$ cat src/rtl/sram_port_a_ctrl.sv
`default_nettype none
// ============================================================================
// Module   : sram_port_a_ctrl
// Brief    : Port-A bus initiator for the dual-port SRAM. It handles single-beat
//            read/write requests, with read-modify-write for partial writes.
// Revision : 1.0 - initial release
// ============================================================================
module sram_port_a_ctrl #(
   parameter int WIDTH      = 32,
   parameter int DEPTH      = 256,
   parameter int ADDR_WIDTH = $clog2(DEPTH),
   parameter int BE_WIDTH   = WIDTH / 8
) (
   input  logic                  clk_a,
   input  logic                  rst,
   input  logic                  req_valid,
   output logic                  req_ready,
   input  logic                  req_we,
   input  logic [ADDR_WIDTH-1:0] req_addr,
   input  logic [WIDTH-1:0]      req_wdata,
   input  logic [BE_WIDTH-1:0]   req_be,
   output logic                  rsp_valid,
   output logic [WIDTH-1:0]      rsp_rdata,
   output logic                  rsp_err,
   output logic [ADDR_WIDTH-1:0] sram_addr,
   output logic [WIDTH-1:0]      sram_wdata,
   output logic                  sram_we,
   input  logic [WIDTH-1:0]      sram_rdata
);

   typedef enum logic [1:0] {
      ST_IDLE    = 2'd0,
      ST_RD_WAIT = 2'd1,
      ST_RMW     = 2'd2
   } state_t;

   // One extra bit lets a non-power-of-two DEPTH be compared without wrapping.
   localparam logic [ADDR_WIDTH:0] c_depth = (ADDR_WIDTH+1)'(DEPTH);

   state_t                r_state;
   state_t                w_state_nxt;
   logic [ADDR_WIDTH-1:0] r_addr_q;
   logic [WIDTH-1:0]      r_wdata_q;
   logic [BE_WIDTH-1:0]   r_be_q;
   logic                  r_rsp_valid;
   logic                  r_rsp_err;
   logic [WIDTH-1:0]      r_rsp_rdata;

   logic                  w_oor;
   logic                  w_be_full;
   logic                  w_be_none;
   logic                  w_latch;
   logic                  w_we;
   logic                  w_rsp_valid_nxt;
   logic                  w_rsp_err_nxt;
   logic [WIDTH-1:0]      w_rsp_rdata_nxt;
   logic [WIDTH-1:0]      w_merged;

   assign w_oor     = ({1'b0, req_addr} >= c_depth);
   assign w_be_full = &req_be;
   assign w_be_none = ~|req_be;

   for (genvar i = 0; i < BE_WIDTH; i++) begin : g_lane
      assign w_merged[8*i +: 8] = r_be_q[i] ? r_wdata_q[8*i +: 8] : sram_rdata[8*i +: 8];
   end

   always_comb begin
      w_state_nxt     = r_state;
      req_ready       = 1'b0;
      sram_addr       = req_addr;
      sram_wdata      = req_wdata;
      w_we            = 1'b0;
      w_latch         = 1'b0;
      w_rsp_valid_nxt = 1'b0;
      w_rsp_err_nxt   = 1'b0;
      w_rsp_rdata_nxt = r_rsp_rdata;
      case (r_state)
         ST_IDLE: begin
            req_ready = 1'b1;
            if (req_valid) begin
               if (w_oor) begin
                  w_rsp_valid_nxt = 1'b1;
                  w_rsp_err_nxt   = 1'b1;
                  w_rsp_rdata_nxt = '0;
               end else if (!req_we) begin
                  w_latch     = 1'b1;
                  w_state_nxt = ST_RD_WAIT;
               end else if (w_be_full || w_be_none) begin
                  // Zero-enable writes are acknowledged without touching the array.
                  w_we            = w_be_full;
                  w_rsp_valid_nxt = 1'b1;
               end else begin
                  w_latch     = 1'b1;
                  w_state_nxt = ST_RMW;
               end
            end
         end
         ST_RD_WAIT: begin
            sram_addr       = r_addr_q;
            sram_wdata      = w_merged;
            w_rsp_valid_nxt = 1'b1;
            w_rsp_rdata_nxt = sram_rdata;
            w_state_nxt     = ST_IDLE;
         end
         ST_RMW: begin
            sram_addr       = r_addr_q;
            sram_wdata      = w_merged;
            w_we            = 1'b1;
            w_rsp_valid_nxt = 1'b1;
            w_state_nxt     = ST_IDLE;
         end
         default: begin
            w_state_nxt = ST_IDLE;
         end
      endcase
   end

   // Reset gates the strobe directly, so an in-flight RMW cannot commit.
   assign sram_we = w_we & ~rst;

   always_ff @(posedge clk_a or posedge rst) begin
      if (rst) begin
         r_state     <= ST_IDLE;
         r_addr_q    <= '0;
         r_wdata_q   <= '0;
         r_be_q      <= '0;
         r_rsp_valid <= 1'b0;
         r_rsp_err   <= 1'b0;
         r_rsp_rdata <= '0;
      end else begin
         r_state     <= w_state_nxt;
         r_rsp_valid <= w_rsp_valid_nxt;
         r_rsp_err   <= w_rsp_err_nxt;
         r_rsp_rdata <= w_rsp_rdata_nxt;
         if (w_latch) begin
            r_addr_q  <= req_addr;
            r_wdata_q <= req_wdata;
            r_be_q    <= req_be;
         end
      end
   end

   assign rsp_valid = r_rsp_valid;
   assign rsp_err   = r_rsp_err;
   assign rsp_rdata = r_rsp_rdata;

endmodule
`default_nettype wire
$ cat config.mk
export PLATFORM = asap7
export DESIGN_NAME = sram_port_a_ctrl
export DESIGN_NICKNAME = d
export VERILOG_FILES = /design/src/rtl/sram_port_a_ctrl.sv
export SDC_FILE = /design/constraint.sdc
export NUM_CORES = 1
export LEC_CHECK = 0
export BUFFER_PORTS_ARGS = -buffer_cell BUFx4_ASAP7_75t_R
export CAP_MARGIN = 25
export CORE_AREA = 1 1 14.4 14.6
export CORNER = BC
export CTS_CLUSTER_DIAMETER = 50
export DETAILED_ROUTE_END_ITERATION = 10
export DIE_AREA = 0 0 15.4 15.6
export GPL_TIMING_DRIVEN = 0
export SYNTH_ARGS = -nofsm -noshare
export SYNTH_HDL_FRONTEND = slang
export SYNTH_SLANG_ARGS = --single-unit
$ cat constraint.sdc
# times in ps, capacitances in fF
create_clock -name clk_a -period 345 [get_ports clk_a]
set_input_delay 17.25 -clock clk_a [delete_from_list [all_inputs] [get_ports clk_a]]
set_output_delay 17.25 -clock clk_a [all_outputs]
set_load 2 [all_outputs]
---- After elaboration in Yosys (flattened, before gate mapping) ----
Cells that the tools add are included.
word-level totals
  register bits ........................... 79
  output and inout port bits .............. 76
cells by class
  equal/unequal tests ..................... 4
  multiplexer cells ....................... 23
  bitwise gates (word level) .............. 2
  reductions and logical operators ........ 7
operators with widths
  operator                                        count
  2-to-1 mux 8 bit                                5
  2-to-1 mux 32 bit                               1
  2-to-1 mux 1 bit                                11
  2-to-1 mux 2 bit                                4
  one-hot mux 1 bit (2 select lines)              2
  AND reduction 4 bit                             1
  OR reduction 4 bit                              1
  inequality test 3 bit (second input constant)   1
  == test 2 x 1 -> 1 bit (second input constant)  1
  == test 2 bit (second input constant)           1
  logical NOT 2 bit                               1
  inequality test 2 bit (second input constant)   1
  AND reduction 2 bit                             1
  OR reduction 2 bit                              1
  bitwise AND 1 bit                               1
  logical NOT 1 bit                               1
  logical OR 1 bit                                1
  NOT 1 bit                                       1

---- Depth between registers and ports, before layout ----
Gate-level depths: netlist of run 1.
  word-level depth ........................ 8
  depth in mapped cells ................... 6
  gate-level depth less buffers ........... 4

---- Worst setup path after synthesis of run 1 ----
OpenSTA, ideal clock, no wires.
  path kind ............................... input -> output
  start point ............................. in rst
  end point ............................... out sram_we
  arrival ................................. 256.0 ps
  path slack .............................. 71.7 ps
  stages on the path ...................... 2
  path buffers ............................ 0
  path through ............................ INVx1 OA211x2
on the way
  longest elaborated chain between the ends .. 2
ends and longest elaborated chain
  item               RTL line  source
  from (decl)        15        input logic rst,
  NOT 1 bit          119       assign sram_we = w_we & ~rst;
  bitwise AND 1 bit  119
  to (decl)          27        output logic sram_we,
Every way passes these cells.

---- Worst setup path in the final report of run 1 ----
  start point ............................. reg r_state[0]
  end point ............................... out sram_wdata[25]
on the way
  longest elaborated chain between the ends .. 3
  elaborated cells between the ends (all ways) .. 4
  those cells by class .................... 2 x eq/ne; 1 x mux; 1 x reduce/logical
ends and longest elaborated chain
  item                                                     RTL line  source
  from (decl)                                              40        state_t r_state;
  from (signal assigned)                                   131       r_state <= w_state_nxt;
  == test 2 x 1 -> 1 bit or == test 2 bit (tied branches)  77        case (r_state)
  OR reduction 2 bit (no source line) (*)                  -
  2-to-1 mux 32 bit (*)                                    77
  to (decl)                                                26        output logic [WIDTH-1:0] sram_wdata,
Every way passes the cells marked *; elsewhere a longest branch is shown, timed or not.

==> results.ini, run 1 <==
[final_layout]
num-fill-cells=956
drive_gt1_share_pct=51.82
final_nets=901
diodes=0
fin_cells=926
fin_area_um2=98.25
multi_input_area_um2=29.67
final_core_util_pct=54.57
seqCellArea_um2=29.95
synthToLayoutAreaGrowth_pct=46.47

[timing]
post-route-min-period_ps=263.8
final_hold_viol_count=0
setup_viol=0
rsz0062_at_grt=no
period_share_pct=76.45
fin_skew_ps=2.121
drv_slew=0
timing.setup.tns_ps=0
fmax_mhz=3791
worstMarginPinSlew_ps=91.93
maxSlewHeadroom_pct=71.27

[drt]
wl_m4_um=138
vias_per_cell=6.482
wirelength_mm=1.834
wl_m3_um=877
drt_pass1_iterations=4
ant_nets=0
drt-m2-wl_um=724
vias=6002
drc=0
drt_iter0_markers=175
wl_per_cell_um=1.981

[synthesis]
ys_seq_area_share_pct=44.64
synth_common_cells=INVx1 (82), DFFASRHQNx1 (79), OA211x2 (77), AOI21x1 (69), NAND2x1 (42)
yosys_most_used_dff=DFFASRHQNx1
ys_ff_latch=79
synth_cells=488
syn_area_um2=67.08
yosysTopAreaCellShare_pct=44.64
yosys.cell_types.count=21
yosysWarnings=1
synth_area_leaders=DFFASRHQNx1 (45%), OA211x2 (13%), AOI21x1 (12%)
yosysTopAreaCell=DFFASRHQNx1
async_reset_ff_share_pct=100.0
yosysMostFrequentCell=INVx1
avgSynthCellArea_um2=0.1375

[floorplanning]
core_area_um2=180.1
io_pins=156
die_x_um=15.40
num_rows=50
dieArea_um2=240.2
dieHeight_um=15.60
start_util_pct=37.26

[pwr]
powerDensity_nw_per_um2=12450
leakage_nw=52.11
ir_drop_v=0.002737

[setup_path]
cp_max_fo=10
crit_chain=XOR2x2, BUFx2, BUFx2, OA211x2, AOI21x1, BUFx4
endpoint_kind=primary output
crit_required_ps=328
crit_arrival_ps=247
crit_top_cell=BUFx2
max_stage_delay_ps=59
start_kind=flop
cp_num_buf_inv=3
cpMaxStageDelayCell=DFFASRHQNx1
cpLargestDelayFamily=buffers and inverters
critPathKind=reg2out

[flow_run]
maxCapViolCount=0

[cts]
cts_root_buf=BUFx4
tritoncts=done
h-tree-depth=3
clock_sinks=79
clkTransAtPathRegs_ps=18
cts_buffers=9
cts_resized=0
clockBufferDepth=2
clk_latency_ps=47

[place]
gp_congestion=0.5474
dp_hpwl_mm=1.370
dpl-instance-area_um2=89.78
numPortBuffers=154
dp_cells=822

[run_status]
status=complete, no violations

[grt]
grt_pass1_vias=5884
grt_max_degree=31
overflow=0
grt_util_all_layers_pct=9.476
grt_first_pass_wirelength_mm=2.941

[worst_hold_path]
min_path_type=in2reg

-- path summary, 6_finish.rpt --
path,cells after the start,slack [ps],to,from
hold reg to reg,1,38,r_wdata_q[30]$_DFFE_PP0P_,r_wdata_q[30]$_DFFE_PP0P_
hold / removal,4,2,r_wdata_q[30]$_DFFE_PP0P_,req_wdata[30]
setup reg to reg,6,153,r_wdata_q[16]$_DFFE_PP0P_,r_state[1]$_DFFE_PP0P_
max in group asynchronous,6,250,rsp_rdata[13]$_DFFE_PP0P_,rst
min in group asynchronous,4,11,r_addr_q[1]$_DFFE_PP0P_,rst
setup / recovery,6,81,sram_wdata[25],r_state[0]$_DFFE_PP0P_
-- registers in the layout, indices dropped and copies added (netlist names) --
register and flops:
r_wdata_q 32, rsp_rdata 32, r_addr_q 8, r_be_q 4, r_state 2, rsp_valid 1
-- cell type report --
cell class                 instances  area share [%]
tie                               80           3.561
buffer                            44           3.799
inverter                          83           3.725
multi-input combinational        280           30.20
timing repair buffer             244           23.18
tap                              100           2.968
clock inverter                     1         0.07419
sequential                        79           30.48
clock buffer                      15           2.018
-- worst register-to-register path, stage delays in order (launching register included) --
cell,delay (ps)
DFFASRHQNx1,48
BUFx6f,20
AND3x4,22
BUFx6f,15
OAI21x1,30
BUFx6f,29
AOI21x1,14
-- repair_timing --
item                                   in CTS  in global routing
hold buffers                               88                  0
setup buffers                               0                  0
endpoints found under the hold margin      77                  0
-- kinds of logic (layout without fill, tap and decap cells) --
| logic type | after synthesis | in the layout | synth area share (%) |
|---|---|---|---|
| AO/OA/AOI/OAI | 228 | 228 | 37.04 |
| buffers and inverters | 127 | 387 | 11.00 |
| flip-flops | 79 | 79 | 44.64 |
| AND/OR/NAND/NOR | 50 | 50 | 6.716 |
| other | 2 | 80 | 0.1304 |
| XOR/XNOR | 2 | 2 | 0.4782 |
-- power by group --
group	switching (mW)	total (mW)	internal (mW)
clock	0.120	0.265	0.145
combinational	0.234	0.522	0.288
sequential	0.0379	0.437	0.399
-- routing by layer --
metal	vias to the layer above	global-route usage, %
M6	0	0
M3	350	18.91
M7	-	0
M4	101	2.415
M1	2234	-
M5	2	3.460
M2	3315	21.57
-- cell usage in the layout (no fill, tap or decap), types with 3 or more instances in the layout --
cell type	netlist	final
BUFx4	0	163
OA21x2	40	40
OA211x2	77	77
BUFx6f	7	7
BUFx2	36	125
TIEHIx1	1	79
INVx1	82	81
AOI21x1	69	69
DFFASRHQNx1	79	79
NAND2x1	42	42
BUFx8	0	3
AO21x1	40	40
-- stage by stage --
step	worst slack, ps	hold slack [ps]	power, mW
2_1_floorplan	71.75	16.04	0.7601
3_3_place_gp	-31.87	37.42	0.9453
3_5_place_dp	133.6	37.37	0.9481
4_1_cts	79.77	0.3052	1.231
5_1_grt	71.39	0.1324	1.264
6_report	81.25	2.111	1.224
No activity file was read; power rests on OpenSTA's default activity.
==> run 2, diff against run 1 <==
--- a/config.mk
+++ b/config.mk
@@ -5,13 +5,14 @@
 export SDC_FILE = /design/constraint.sdc
 export NUM_CORES = 1
 export LEC_CHECK = 0
+export ABC_AREA = 1
 export BUFFER_PORTS_ARGS = -buffer_cell BUFx4_ASAP7_75t_R
 export CAP_MARGIN = 25
-export CORE_AREA = 1 1 14.4 14.6
+export CORE_AREA = 1 1 16.1 16.3
 export CORNER = BC
 export CTS_CLUSTER_DIAMETER = 50
 export DETAILED_ROUTE_END_ITERATION = 10
-export DIE_AREA = 0 0 15.4 15.6
+export DIE_AREA = 0 0 17.1 17.3
 export GPL_TIMING_DRIVEN = 0
 export SYNTH_ARGS = -nofsm -noshare
 export SYNTH_HDL_FRONTEND = slang
==> constraint.sdc (replaced) <==
# times in ps, capacitances in fF
create_clock -name clk_a -period 250 [get_ports clk_a]
set_input_delay 12.5 -clock clk_a [delete_from_list [all_inputs] [get_ports clk_a]]
set_output_delay 12.5 -clock clk_a [all_outputs]
set_load 2 [all_outputs]
==> run 2 against run 1 <==
  * Sequential cell count is the same
  * Cell area grew 24%
  * Final cell count grew 22%
  * Critical path depth is the same
  * Synthesized area grew 27%
  * Worst setup slack lost 71 ps
  * Clock-buffer cell count shrank 2
  * Clock power grew 28%
  * Critical path type unchanged
==> results.ini, run 2 <==
[run_status]
status=complete, no violations

[place]
dp_hpwl_mm=1.374
numPortBuffers=154
dpl-instance-area_um2=108.2
gp_congestion=0.5402
pre_cts_slack_ps=57.56

[synthesis]
async_reset_ff_share_pct=100.0
yosys.cell_types.count=26
ys_seq_area_share_pct=35.15
yosys_most_used_dff=DFFASRHQNx1
yosysMostFrequentCell=INVx1
synth_common_cells=INVx1 (112), DFFASRHQNx1 (79), NOR2x1 (67), AO21x1 (66), NAND2x1 (48)
ys_ff_latch=79
syn_area_um2=85.19
synth_area_leaders=DFFASRHQNx1 (35%), NAND3x2 (14%), NAND2x2 (7.0%)
yosysTopAreaCell=DFFASRHQNx1
synth_cells=600
yosysWarnings=1
yosysTopAreaCellShare_pct=35.15
avgSynthCellArea_um2=0.1420

[pwr]
powerDensity_nw_per_um2=15520
finalPower_mw=1.898
ir_drop_v=0.004431
leakage_nw=70.11

[floorplanning]
die_x_um=17.10
dieHeight_um=17.30
start_util_pct=37.40
core_area_um2=227.8
io_pins=156
num_rows=56
dieArea_um2=295.8

[setup_path]
crit_arrival_ps=227
crit_chain=BUFx4f, XOR2x2, BUFx4f, NOR2x1, AO21x1, BUFx4
rrSetupSlack_ps=55
cp_num_buf_inv=3
endpoint_kind=primary output
crit_top_cell=BUFx4f
cpMaxStageDelayCell=DFFASRHQNx1
start_kind=flop
max_stage_delay_ps=43
cpLargestDelayFamily=buffers and inverters
critPathKind=reg2out
crit_required_ps=238
cp_max_fo=10

[timing]
whs_ps=1.479
final_hold_viol_count=0
post-route-min-period_ps=239.5
timing.setup.tns_ps=0
setup_viol=0
maxSlewHeadroom_pct=82.12
worstMarginPinSlew_ps=57.21
fin_skew_ps=2.942
drv_slew=0
period_share_pct=95.79
fin_ws_ps=10.53
fmax_mhz=4176
rsz0062_at_grt=no

[drt]
drt_pass1_iterations=3
vias_per_cell=5.655
drt-m2-wl_um=835
vias=6373
routed.top_layer=M5
drc=0
ant_nets=0
wl_m4_um=128
drt_iter0_markers=62
wl_m3_um=930
wirelength_mm=1.959
wl_per_cell_um=1.738

[cts]
cts_buffers=9
h-tree-depth=3
clk_latency_ps=48
cts_root_buf=BUFx4
clockBufferDepth=2
tritoncts=done
clkTransAtPathRegs_ps=21
clock_sinks=79

[final_layout]
synthToLayoutAreaGrowth_pct=43.56
fin_area_um2=122.3
multi_input_area_um2=45.53
layout_common_cells=BUFx2 (185), BUFx4 (163), INVx1 (111), DFFASRHQNx1 (79), TIEHIx1 (79)
diodes=0
final_nets=1091
num-fill-cells=1251
drive_gt1_share_pct=50.54
seqCellArea_um2=29.95
layout_commonest_cell=BUFx2

[grt]
overflow=0
grt_max_degree=40
grt_first_pass_wirelength_mm=3.144
grt_pass1_vias=6495
grt_util_all_layers_pct=8.158

[flow_run]
maxCapViolCount=0

[worst_hold_path]
min_path_type=in2reg

## run 2: final cells by class
type / count / share of cell area, %
multi-input cells: 365 / 37.23
clock buffers: 13 / 1.335
repair buffers: 321 / 23.22
flip-flops and latches: 79 / 24.49
plain buffers: 42 / 3.934
well taps: 112 / 2.670
tie cells: 80 / 2.861
clock inverters: 2 / 0.1192
inverters: 113 / 4.137
## run 2: through the flow
stage / utilization (%) / instances
2_1_floorplan: - / 678
4_1_cts: 53.39 / 1120
3_3_place_gp: 47.23 / 944
3_5_place_dp: 47.52 / 946
5_1_grt: 53.69 / 1127
6_report: 53.69 / 1127
## run 2: path summary, 6_finish.rpt
check,start,end,cells past startpoint
max,r_state[1]$_DFFE_PP0P_,sram_wdata[29],6
min,req_wdata[9],r_wdata_q[9]$_DFFE_PP0P_,5
max reg2reg,r_state[0]$_DFFE_PP0P_,r_wdata_q[16]$_DFFE_PP0P_,7
min reg2reg,rsp_rdata[18]$_DFFE_PP0P_,rsp_rdata[18]$_DFFE_PP0P_,2
max in group asynchronous,rst,r_wdata_q[5]$_DFFE_PP0P_,6
min in group asynchronous,rst,r_wdata_q[16]$_DFFE_PP0P_,5
## run 2: power breakdown
group          internal, mW  switching [mW]
Combinational         0.486           0.469
Clock                 0.167           0.173
Sequential            0.535          0.0677
Total                  1.19           0.710
## run 2: worst register-to-register path, stage by stage, from the launching register on
cell and delay (ps):
DFFASRHQNx1 44, BUFx6f 19, NAND3x2 19, NOR2x2 30, INVx8 22, BUFx12f 25
NAND3x2 14, NAND2x2 8
## run 2: layer usage
layer | global-route usage [%] | vias up
M3 | 16.24 | 282
M2 | 19.18 | 3460
M7 | 0 | -
M6 | 0 | 0
M4 | 2.383 | 81
M1 | - | 2550
M5 | 2.045 | 0
## run 2: kinds of logic after synthesis
| family | count (synthesis) | synth area share, % |
|---|---|---|
| AND/OR/NAND/NOR | 213 | 35.46 |
| AO/OA/AOI/OAI | 150 | 17.59 |
| flip-flops | 79 | 35.15 |
| buffers and inverters | 155 | 11.50 |
| other | 2 | 0.1027 |
| XOR/XNOR | 1 | 0.1883 |
## run 2: what timing repair did
action	4_1_cts	5_1_grt
endpoints found under the setup margin	0	17
resized for setup	0	2
hold endpoints to repair	92	5
hold buffers	159	5
setup buffers	0	1
